<file path="config.mk">
export PLATFORM = ihp-sg13g2
export DESIGN_NAME = conv_layer_scheduler
export DESIGN_NICKNAME = d
export VERILOG_FILES = /design/src/rtl/conv_layer_scheduler.sv
export SDC_FILE = /design/constraint.sdc
export NUM_CORES = 1
export LEC_CHECK = 0
export BUFFER_PORTS_ARGS = -buffer_cell sg13g2_buf_2
export CAP_MARGIN = 20
export CORE_ASPECT_RATIO = 2
export CORE_MARGIN = 22
export CORE_UTILIZATION = 54
export CTS_BUF_LIST = sg13g2_buf_8
export DETAILED_ROUTE_END_ITERATION = 16
export PLACE_DENSITY_LB_ADDON = 0.3
export SETUP_SLACK_MARGIN = 0.1
export SLEW_MARGIN = 10
export SYNTH_ARGS = -nofsm -noshare
export SYNTH_HDL_FRONTEND = slang
export SYNTH_SLANG_ARGS = --single-unit
</file>
<file path="constraint.sdc">
create_clock -name clk -period 1.3 [get_ports clk]
set_input_delay 0.13 -clock clk [delete_from_list [all_inputs] [get_ports clk]]
set_output_delay 0.13 -clock clk [all_outputs]
set_load 0.05 [all_outputs]
</file>
<file path="src/rtl/conv_layer_scheduler.sv">
// conv_layer_scheduler
//   Runs one shared conv1d engine over every layer of a dilated causal
//   network for each input sample: pulses the left shift buffer, steps the
//   layer select through all layers, starts the engine, clocks each layer's
//   activation cache and finally strobes the network output. It flags engine
//   timeouts and samples dropped while busy.
//
// Ports
//   clk, rst     clock, asynchronous active-high reset
//   in_v         new input sample present (accepted only while in_rdy=1)
//   in_rdy       scheduler idle
//   conv_out_v   shared engine result valid (level)
//   clr_err      clears the sticky timeout/overrun flags (a set wins)
//   lsb_en       one-cycle capture pulse to the left shift buffer
//   layer_sel    layer currently mapped onto the engine
//   relu_en      high for every layer except the last
//   conv_rst     one-cycle engine reset/start pulse
//   cache_en     one-hot one-cycle pulse, bit k clocks layer k's cache
//   out_v        one-cycle network output strobe
//   timeout      sticky engine-timeout flag
//   overrun      sticky dropped-sample flag
//   last_lat     cycles of the last completed inference, SHIFT..EMIT inclusive
module conv_layer_scheduler #(
    parameter int NUM_LAYERS = 3,
    parameter int TIMEOUT    = 255,
    parameter int LW         = $clog2(NUM_LAYERS)
) (
    input  logic                  clk,
    input  logic                  rst,
    input  logic                  in_v,
    output logic                  in_rdy,
    input  logic                  conv_out_v,
    input  logic                  clr_err,
    output logic                  lsb_en,
    output logic [LW-1:0]         layer_sel,
    output logic                  relu_en,
    output logic                  conv_rst,
    output logic [NUM_LAYERS-2:0] cache_en,
    output logic                  out_v,
    output logic                  timeout,
    output logic                  overrun,
    output logic [15:0]           last_lat
);

    typedef enum logic [2:0] {
        S_IDLE,
        S_SHIFT,
        S_START,
        S_WAIT,
        S_CACHE,
        S_EMIT
    } state_t;

    localparam logic [LW-1:0] K_LAST = LW'(NUM_LAYERS - 1);
    localparam logic [15:0]   T_LAST = 16'(TIMEOUT - 1);

    state_t      r_state;
    state_t      w_next;
    logic [LW-1:0] r_k;
    logic [15:0] r_t;
    logic        r_guard;
    logic [15:0] r_lat_cnt;
    logic [15:0] r_last_lat;
    logic        r_timeout;
    logic        r_overrun;
    logic        w_done;
    logic        w_abort;

    // r_guard marks the first WAIT cycle, where the engine's stale valid is ignored.
    assign w_done  = (r_state == S_WAIT) && !r_guard && conv_out_v;
    assign w_abort = (r_state == S_WAIT) && !r_guard && !conv_out_v && (r_t == T_LAST);

    // State register
    always_ff @(posedge clk or posedge rst) begin
        if (rst) r_state <= S_IDLE;
        else     r_state <= w_next;
    end

    // Next-state logic
    always_comb begin
        w_next = r_state;
        case (r_state)
            S_IDLE:  if (in_v) w_next = S_SHIFT;
            S_SHIFT: w_next = S_START;
            S_START: w_next = S_WAIT;
            S_WAIT: begin
                if (w_done)       w_next = (r_k == K_LAST) ? S_EMIT : S_CACHE;
                else if (w_abort) w_next = S_IDLE;
            end
            S_CACHE: w_next = S_START;
            S_EMIT:  w_next = S_IDLE;
            default: w_next = S_IDLE;
        endcase
    end

    // Layer counter, WAIT counter, latency counter and sticky flags
    always_ff @(posedge clk or posedge rst) begin
        if (rst) begin
            r_k        <= '0;
            r_t        <= '0;
            r_guard    <= 1'b0;
            r_lat_cnt  <= '0;
            r_last_lat <= '0;
            r_timeout  <= 1'b0;
            r_overrun  <= 1'b0;
        end else begin
            if (w_next == S_IDLE)      r_k <= '0;
            else if (r_state == S_CACHE) r_k <= r_k + LW'(1);

            if (r_state == S_START) begin
                r_t     <= '0;
                r_guard <= 1'b1;
            end else if (r_state == S_WAIT) begin
                r_guard <= 1'b0;
                if (!r_guard && !conv_out_v) r_t <= r_t + 16'd1;
            end

            // Preloaded to 1 while idle so the SHIFT cycle already counts itself.
            if (r_state == S_IDLE)       r_lat_cnt <= 16'd1;
            else if (r_lat_cnt != '1)    r_lat_cnt <= r_lat_cnt + 16'd1;

            if (r_state == S_EMIT) r_last_lat <= r_lat_cnt;

            r_timeout <= w_abort | (r_timeout & ~clr_err);
            r_overrun <= (in_v && (r_state != S_IDLE)) | (r_overrun & ~clr_err);
        end
    end

    // Output decode (state register only)
    always_comb begin
        in_rdy    = (r_state == S_IDLE);
        lsb_en    = (r_state == S_SHIFT);
        conv_rst  = (r_state == S_START);
        out_v     = (r_state == S_EMIT);
        layer_sel = r_k;
        relu_en   = (r_k != K_LAST);
        cache_en  = '0;
        for (int unsigned i = 0; i < NUM_LAYERS - 1; i++) begin
            cache_en[i] = (r_state == S_CACHE) && (r_k == LW'(i));
        end
    end

    assign timeout  = r_timeout;
    assign overrun  = r_overrun;
    assign last_lat = r_last_lat;

endmodule
</file>
==> flow_summary.ini, run 1 <==
[sta]
rsz0062_at_grt = yes
final.setup.tns_ns = 0
layout_setup_ws_ns = 0.173
fmax_mhz = 887
drv_fanout = 0
worst_pin_slew_ns = 0.241
setup_viol = 0
relSlewSlack_pct = 90.4
hold_viol = 0
slew_viol_final = 0
post-route-period-util_pct = 86.7
finClkSkew_ns = 0.00402
min_period_ns = 1.13

[floorplan]
placementRows = 36
start_util_pct = 54.8
die_width_um = 113
core_area_mm2 = 0.00934
pin_count = 32
die-area_mm2 = 0.0205
die_h_um = 182
well_tap_count = 0

[pwr]
peakVddDrop_uv = 11400
power_uw = 4980
p_leak_uw = 0.244
pwr_density_cell_mw_per_mm2 = 838

[logic_synthesis]
ys.flop_type = dfrbpq_1
syn_area_mm2 = 0.00512
synth.distinct_cells = 35
synth.area.top_cells = dfrbpq_1, mux2_1, nor2_1, o21ai_1, a21oi_1
yosysSeqAreaShare_pct = 53.6
ys_warn_count = 1
synth.top_cell.area_share_pct = 53.6
synthCells = 286
synth-seq-cells = 56
synth_fp_nets = 291
yosysTopAreaCell = dfrbpq_1
post_synth.cell_area_avg_um2 = 17.9

[placement]
dp_hpwl_um = 7420
place_inst = 336
port_buffers = 31
routabilityCongestion = 0.473
dp_slack_ns = 0.0809

[layout]
final_common_cell = dfrbpq_1
fillers = 481
fin_nets = 364
final_cell_mix = dfrbpq_1, buf_2, buf_1, nor2_1, mux2_1
multi_input_area_mm2 = 0.00224
final_cells = 357
final_util_pct = 63.6
n_antenna_cell = 0
regArea_mm2 = 0.00275
drive_gt1_share_pct = 20.7
area_growth_syn_to_layout_pct = 16.1

[clock_tree]
clockBufferDepth = 2
cts.hold.buffers_added = 0
clock_latency_ns = 0.18
cts_tree = built
htreeDepth = 3
cts_root_buffer = buf_8
clkSinkCount = 56
clk_pin_slew_worst_paths_ns = 0.03
numCtsBuffers = 9

[routing]
drc_errors = 0
drt-pass1-iter-count = 4
drtAntennaViolNets = 0
routedWlPerCell_um = 26.7
routed_wl_um = 9530
viasPerCell = 6.59
drtIter0Drc = 169
num_vias = 2354

[global_routing]
grt.overflow.total = 0
grt_pass1_wl_um = 15100
antenna_found_initial = 0
grt_usage_pct = 6.79
grt_max_degree = 9
grt_pass1_vias = 2259

[critical_path]
crit_path_max_incr_delay_ns = 0.24
path_max_fanout = 6
cp.arrival_ns = 1.19
endpoint_kind = flop
slowest_stage = and4_1
worst_setup_path_start_kind = flop
path_class = flop to flop
cp.required_ns = 1.36
path_cells = and4_1 > nand2_1 > nor3_1 > mux2_1

[run]
cap_violations = 0

[run_status]
outcome = finished clean

[hold_path]
min_path_type = primary input to flop
synth_stat cells, types with 2 or more instances:
library cell and n:
nor4_1 3, a21oi_1 17, nor3_1 13, nand3b_1 7, nand2b_1 9, and2_1 4
dfrbpq_1 56, or2_1 2, a22oi_1 2, inv_1 15, nor2b_1 12, and3_1 5
or4_1 3, nand2_1 16, nand3_1 10, xnor2_1 3, a221oi_1 3, nor4_2 2
or3_1 5, o21ai_1 20, buf_1 5, buf_2 3, and4_1 4, nor2_1 25
nand4_1 12, mux2_1 21
path summary, 6_finish.rpt:
| kind | slack (ns) | start | cells after the start | to |
|---|---|---|---|---|
| max | 0.17 | r_t[5] | 4 | r_t[10] |
| min | 0.16 | in_v | 3 | overrun |
| max reg2reg | 0.17 | r_t[5] | 4 | r_t[10] |
| min reg2reg | 0.29 | last_lat[14] | 2 | last_lat[14] |
| max in group asynchronous | 0.69 | rst | 4 | last_lat[8] |
| min in group asynchronous | 0.23 | rst | 2 | layer_sel[0] |
through the flow:
step	hold slack [ns]	area [um2]
after global placement	0.272	5540
after CTS	0.154	5840
after floorplan	0.231	5120
final	0.160	5940
after detailed placement	0.282	5540
after global routing	0.175	5940
metal layers:
layer   track usage (%)  vias up  routed length, um  share of wire (%)
Metal5                0        -                  0                  0
Metal4            0.163        0                517                5.4
Metal3             7.50       86               3040                 32
Metal2             21.2     1060               5970                 63
Metal1                -     1208                  -                  -
where the power goes:
group          switching (uW)  internal [uW]
clock                     385            509
combinational             723            444
sequential                195           2720
total                    1300           3670
sequential cells by signal, summed over array words and instances (netlist names):
| signal | flops |
|---|---|
| r_state | 3 |
| r_guard | 1 |
| r_t | 16 |
| r_lat_cnt | 16 |
| layer_sel | 2 |
| overrun | 1 |
| last_lat | 16 |
| timeout | 1 |
worst max-delay path, delay by kind of cell, from the launching register on:
kind	cells	cell delay, ns
flops	1	0.23
mux	1	0.19
simple gates	3	0.58
final cells by class:
cell class	count	share of cell area, %
repair buffers	71	10.9
flip-flops and latches	56	46.3
multi-input cells	205	37.6
inverters	16	1.53
clock buffers	9	3.57
cells by family after synthesis:
kind of cell,Yosys count,share of synthesized area (%)
buffers and inverters,25,3.44
AOI/OAI and AO/OA,43,8.08
xor gates and xnor gates,4,1.13
muxes,22,7.84
DFF,56,53.6
and+or+nand+nor,136,25.9
what timing repair did:
action | CTS | global route
cloned | 0 | 0
hold endpoints to repair | 0 | 0
pin swaps | 2 | 7
setup endpoints to repair | 8 | 21
resized for setup | 9 | 11
setup buffers | 6 | 6
(Power assumes the default switching activity.)
==> run 2: changes to the inputs <==
--- a/config.mk
+++ b/config.mk
@@ -5,11 +5,12 @@
 export SDC_FILE = /design/constraint.sdc
 export NUM_CORES = 1
 export LEC_CHECK = 0
+export ABC_AREA = 1
 export BUFFER_PORTS_ARGS = -buffer_cell sg13g2_buf_2
 export CAP_MARGIN = 20
 export CORE_ASPECT_RATIO = 2
 export CORE_MARGIN = 22
-export CORE_UTILIZATION = 54
+export CORE_UTILIZATION = 53
 export CTS_BUF_LIST = sg13g2_buf_8
 export DETAILED_ROUTE_END_ITERATION = 16
 export PLACE_DENSITY_LB_ADDON = 0.3
==> run 2 against run 1 <==
Net effect:
- the flow now finishes with violations (setup timing)
- utilization up 5.1 points
- register-to-register slack got worse by 0.26 ns
- global-route usage decreased by 0.25 points
- routed wire length down 4.1%
- sequential cell count is the same
- largest cell class unchanged
- largest power group unchanged
==> flow_summary.ini, run 2 <==
[clock_tree]
cts_root_buffer = buf_8
cts_tree = built
clockBufferDepth = 2
cts.hold.buffers_added = 0
clk_pin_slew_worst_paths_ns = 0.03
htreeDepth = 3
clock_latency_ns = 0.18
numCtsBuffers = 9
clkSinkCount = 56

[logic_synthesis]
synth.area.top_cells = dfrbpq_1, nand2_1, inv_1, o21ai_1, nor2_1
synth.distinct_cells = 23
yosysSeqAreaShare_pct = 57.9
synth_common_cells = dfrbpq_1, nand2_1, inv_1
synth_most_common_cell = dfrbpq_1
synth_fp_nets = 297
yosysTopAreaCell = dfrbpq_1
ys_warn_count = 1
post_synth.cell_area_avg_um2 = 16.2
ys.flop_type = dfrbpq_1
synth-seq-cells = 56
synthCells = 292
synth.top_cell.area_share_pct = 57.9
syn_area_mm2 = 0.00474

[placement]
routabilityCongestion = 0.514
port_buffers = 31
place_inst = 356
dp_slack_ns = -0.0949
dp_hpwl_um = 6630

[sta]
setup_viol = 16
hold-worst-slack_ns = 0.115
slew_viol_final = 0
relSlewSlack_pct = 91.0
final.setup.tns_ns = -1.23
finClkSkew_ns = 0.00385
drv_fanout = 0
hold_viol = 0
post-route-period-util_pct = 107
fmax_mhz = 720
rsz0062_at_grt = yes
worst_pin_slew_ns = 0.225
layout_setup_ws_ns = -0.0884
min_period_ns = 1.39

[routing]
drt-pass1-iter-count = 5
drc_errors = 0
drtAntennaViolNets = 0
routedWlPerCell_um = 22.7
num_vias = 2355
routed_wl_um = 9140
drtIter0Drc = 136
viasPerCell = 5.84

[critical_path]
cp.required_ns = 1.36
crit_path_max_incr_delay_ns = 0.19
crit_path_frequent_cell = nand3_1
path_class = flop to flop
path_cells = nand3_1 > nor2_2 > nand3_1 > nor3_2 > nand3_1 > nor3_2 > nand3_1 > buf_4 > buf_16 > nand2_2
endpoint_kind = flop
worst_setup_path_start_kind = flop
cp.arrival_ns = 1.45
path_max_fanout = 8
path_delay_family = simple AND/OR/NAND/NOR gates
r2r_start = r_lat_cnt[2]
critical_path.startpoint = r_lat_cnt[2]
slowest_stage = dfrbpq_1
critPathBufInv = 2

[layout]
final_cells = 403
drive_gt1_share_pct = 26.3
area_growth_syn_to_layout_pct = 28.1
final_common_cell = dfrbpq_1
fillers = 417
fin_nets = 403
final_cell_mix = dfrbpq_1, buf_1, inv_1, nand2_1, buf_2
n_antenna_cell = 0

[pwr]
pwr_density_cell_mw_per_mm2 = 834
power_uw = 5060
peakVddDrop_uv = 8900
p_leak_uw = 0.214

[global_routing]
grt_pass1_vias = 2140
grt_usage_pct = 6.55
grt.overflow.total = 0
grt_pass1_wl_um = 13700
grt_max_degree = 9
antenna_found_initial = 0

[floorplan]
die-area_mm2 = 0.0197
pin_count = 32
die_width_um = 111
die_h_um = 178
core_area_mm2 = 0.00883
start_util_pct = 53.6
placementRows = 35
well_tap_count = 0

[hold_path]
min_path_type = primary input to flop
min_from = clr_err

[run_status]
outcome = complete, but fails checks
violations = setup timing

[run]
cap_violations = 0
[run 2: cell count changes after synthesis, moves of 5 or more]
cell      change
mux2_1       -17
nand3_1       +6
nand2_1      +33
nand4_1       -7
nor2b_1       -5
nand3b_1      -7
inv_1        +28
nand2_2      +11
or3_1         -5
nand2b_1      -7
a21oi_1       -8
[run 2: worst reg2reg max path: cells and delay by family, from the launching register on]
family        cells  stage delay, ns
buf+inv           2            0.22
flops             1            0.19
simple gates      8            0.87
[run 2: layout make-up]
| class | count | area [um2] | share of cell area [%] |
|---|---|---|---|
| Multi-Input combinational cell | 185 | 1780 | 29.4 |
| Timing Repair Buffer | 101 | 1010 | 16.7 |
| Sequential cell | 56 | 2750 | 45.2 |
| Inverter | 45 | 276 | 4.55 |
| Clock inverter | 7 | 38.1 | 0.628 |
| Clock buffer | 9 | 212 | 3.50 |
[run 2: report_power, final]
part	total, uW	switching (uW)	internal, uW
clock	928	402	526
sequential	2770	103	2660
combinational	1370	845	522
total	5060	1350	3710
[run 2: worst paths after layout]
kind / end / slack (ns) / cells past startpoint
min in group asynchronous: r_lat_cnt[11] / 0.24 / 2
worst min register to register: last_lat[13] / 0.29 / 2
worst max register to register: r_lat_cnt[4] / -0.09 / 10
worst max-delay path: r_lat_cnt[4] / -0.09 / 10
max in group asynchronous: layer_sel[1] / 0.55 / 5
worst min-delay path: overrun / 0.11 / 2
[run 2: logic make-up (layout without fill, tap and decap cells)]
group                     after synthesis  count (layout)  synth area share [%]
AOI/OAI and AO/OA                      37              37                  7.55
xor gates and xnor gates                6               6                  1.84
buffers and inverters                  51             162                  6.32
DFF                                    56              56                  57.9
muxes                                   4               4                  1.53
and+or+nand+nor                       138             138                  24.8
[run 2: timing repair]
item,in CTS,in global routing
setup buffers,13,18
pin swaps,5,12
cloned,0,0
hold endpoints to repair,0,0
endpoints found under the setup margin,27,34
gates resized for setup,11,39
[run 2: stage by stage]
stage                     cell area [um2]  util (%)
after floorplan                      4750         -
after global placement               5320      60.3
after detailed placement             5330      60.4
after CTS                            5740      65.0
after global routing                 6070      68.7
final                                6070      68.7
[run 2: per-layer routing]
| layer | up-vias | global-route usage (%) | wire length [um] |
|---|---|---|---|
| Metal1 | 1209 | - | - |
| Metal2 | 1045 | 20.0 | 5400 |
| Metal3 | 101 | 7.58 | 3060 |
| Metal4 | 0 | 0.426 | 680 |
| Metal5 | - | 0 | 0 |
==> run 3: changes to the inputs <==
--- a/config.mk
+++ b/config.mk
@@ -10,7 +10,7 @@
 export CAP_MARGIN = 20
 export CORE_ASPECT_RATIO = 2
 export CORE_MARGIN = 22
-export CORE_UTILIZATION = 53
+export CORE_UTILIZATION = 55
 export CTS_BUF_LIST = sg13g2_buf_8
 export DETAILED_ROUTE_END_ITERATION = 16
 export PLACE_DENSITY_LB_ADDON = 0.3
==> constraint.sdc (replaced) <==
create_clock -name clk -period 1.6 [get_ports clk]
set_input_delay 0.16 -clock clk [delete_from_list [all_inputs] [get_ports clk]]
set_output_delay 0.16 -clock clk [all_outputs]
set_load 0.05 [all_outputs]
==> run 3 against run 2 <==
Net effect:
- the run now ends clean
- worst setup slack gained 0.24 ns
- routed wire length is 16% lower
- global-route usage is 0.82 points lower
- first-iteration DRC count is 16% lower
- cell count down 11%
- combinational power is 39% lower
- clock power shrank 22%
- final area fell by 9.3%
- utilization shrank 3.2 points
- sequential power down 18%
- power down 25%
==> flow_summary.ini, run 3 (synthesized netlist as in run 2, its figures left out) <==
[global_routing]
grt_use_metal2_pct = 17.5
grt_pass1_vias = 1918
antenna_found_initial = 0
grt_max_degree = 9
grt_util_metal4_pct = 0.101
grt_usage_pct = 5.73
metal3_usage_pct = 6.82
grt.overflow.total = 0
grt_pass1_wl_um = 12000
grt.busiest_layer = Metal2

[clock_tree]
clock_latency_ns = 0.17
htreeDepth = 3
clockBufferDepth = 2
clk_pin_slew_worst_paths_ns = 0.03
cts.hold.buffers_added = 0
numCtsBuffers = 9
cts_tree = built
clkSinkCount = 56
cts_root_buffer = buf_8

[routing]
drtAntennaViolNets = 0
drtIter0Drc = 114
num_vias = 2058
drt-pass1-iter-count = 4
routed_wl_um = 7710
routedWlPerCell_um = 21.5
viasPerCell = 5.75
drc_errors = 0

[sta]
worst_pin_slew_ns = 0.220
slew_viol_final = 0
finClkSkew_ns = 0.00347
relSlewSlack_pct = 91.2
min_period_ns = 1.45
final.setup.tns_ns = 0
fmax_mhz = 691
layout_setup_ws_ns = 0.152
drv_fanout = 0
setup_viol = 0
post-route-period-util_pct = 90.5
hold_viol = 0
rsz0062_at_grt = yes

[layout]
area_growth_syn_to_layout_pct = 16.2
n_antenna_cell = 0
final_cell_mix = dfrbpq_1, nand2_1, inv_1, buf_2
fin_nets = 365
final_common_cell = dfrbpq_1
drive_gt1_share_pct = 19.3

[run_status]
outcome = finished clean

[pwr]
power_frac_clock_pct = 18.9
pwr_density_cell_mw_per_mm2 = 692
combinationalPowerShare_pct = 21.8
p_int_uw = 2830
p_switching_uw = 973
switching_share_pct = 25.5
peakVddDrop_uv = 8360
sequentialPowerShare_pct = 59.3
p_leak_uw = 0.208
power_uw = 3810

[placement]
dp_hpwl_um = 6140
routabilityCongestion = 0.508
dp_slack_ns = 0.126
port_buffers = 31

[floorplan]
core_area_mm2 = 0.00839
start_util_pct = 56.4
placementRows = 34
die_width_um = 110
die-area_mm2 = 0.0192
die_h_um = 175
well_tap_count = 0
pin_count = 32

[critical_path]
path_class = flop to flop
cp.required_ns = 1.65
worst_setup_path_start_kind = flop
reg2regPathDepth = 10
endpoint_kind = flop
path_max_fanout = 8
cp.arrival_ns = 1.50

[hold_path]
min_path_type = primary input to flop
holdPathStages = 2

[run]
cap_violations = 0
[run 3: critical path, cell delays in order, from the launching register on]
cell	delay, ns
dfrbpq_1	0.22
nand2_2	0.09
nor2_2	0.08
nand3_1	0.14
nor3_2	0.15
nand3_1	0.16
nor3_2	0.13
nand3_1	0.13
buf_4	0.13
buf_16	0.08
nand2_2	0.02
[run 3: repair_timing]
action,CTS,global route
resized for setup,0,8
setup endpoints to repair,0,20
setup buffers,0,7
[run 3: layer usage]
layer / wire length, um / vias up
Metal5: 0 / -
Metal4: 276 / 0
Metal3: 2560 / 51
Metal2: 4870 / 885
Metal1: - / 1122
[run 3: layout make-up]
class	instances	area, um2
fillers	440	2890
flip-flops and latches	56	2750
multi-input cells	185	1710
repair buffers	63	586
inverters	45	249
clock buffers	9	212
[run 3: power by group through the flow]
| stage | Clock (uW) | Combinational [uW] | Sequential (uW) |
|---|---|---|---|
| after floorplan | 0 | 468 | 2370 |
| after global placement | 0 | 812 | 2270 |
| after detailed placement | 0 | 823 | 2270 |
| after CTS | 737 | 826 | 2260 |
| after global routing | 784 | 912 | 2270 |
| final | 720 | 831 | 2260 |
[run 3: path summary, 6_finish.rpt]
check / slack (ns) / to / start
worst max-delay path: 0.15 / r_lat_cnt[7] / r_lat_cnt[1]
worst min-delay path: 0.15 / timeout / clr_err
worst max register to register: 0.15 / r_lat_cnt[7] / r_lat_cnt[1]
worst min register to register: 0.29 / last_lat[0] / last_lat[0]
max in group asynchronous: 0.93 / r_lat_cnt[7] / rst
min in group asynchronous: 0.30 / r_lat_cnt[10] / rst
[run 3: stage by stage]
| stage | hold slack, ns | cell area (um2) | instances | utilization, % |
|---|---|---|---|---|
| 6_report | 0.147 | 5500 | 358 | 65.6 |
| 5_1_grt | 0.132 | 5500 | 358 | 65.6 |
| 4_1_cts | 0.134 | 5380 | 351 | 64.1 |
| 3_5_place_dp | 0.275 | 5170 | 342 | 61.6 |
| 3_3_place_gp | 0.271 | 5170 | 342 | 61.6 |
| 2_1_floorplan | 0.241 | 4740 | 292 | - |
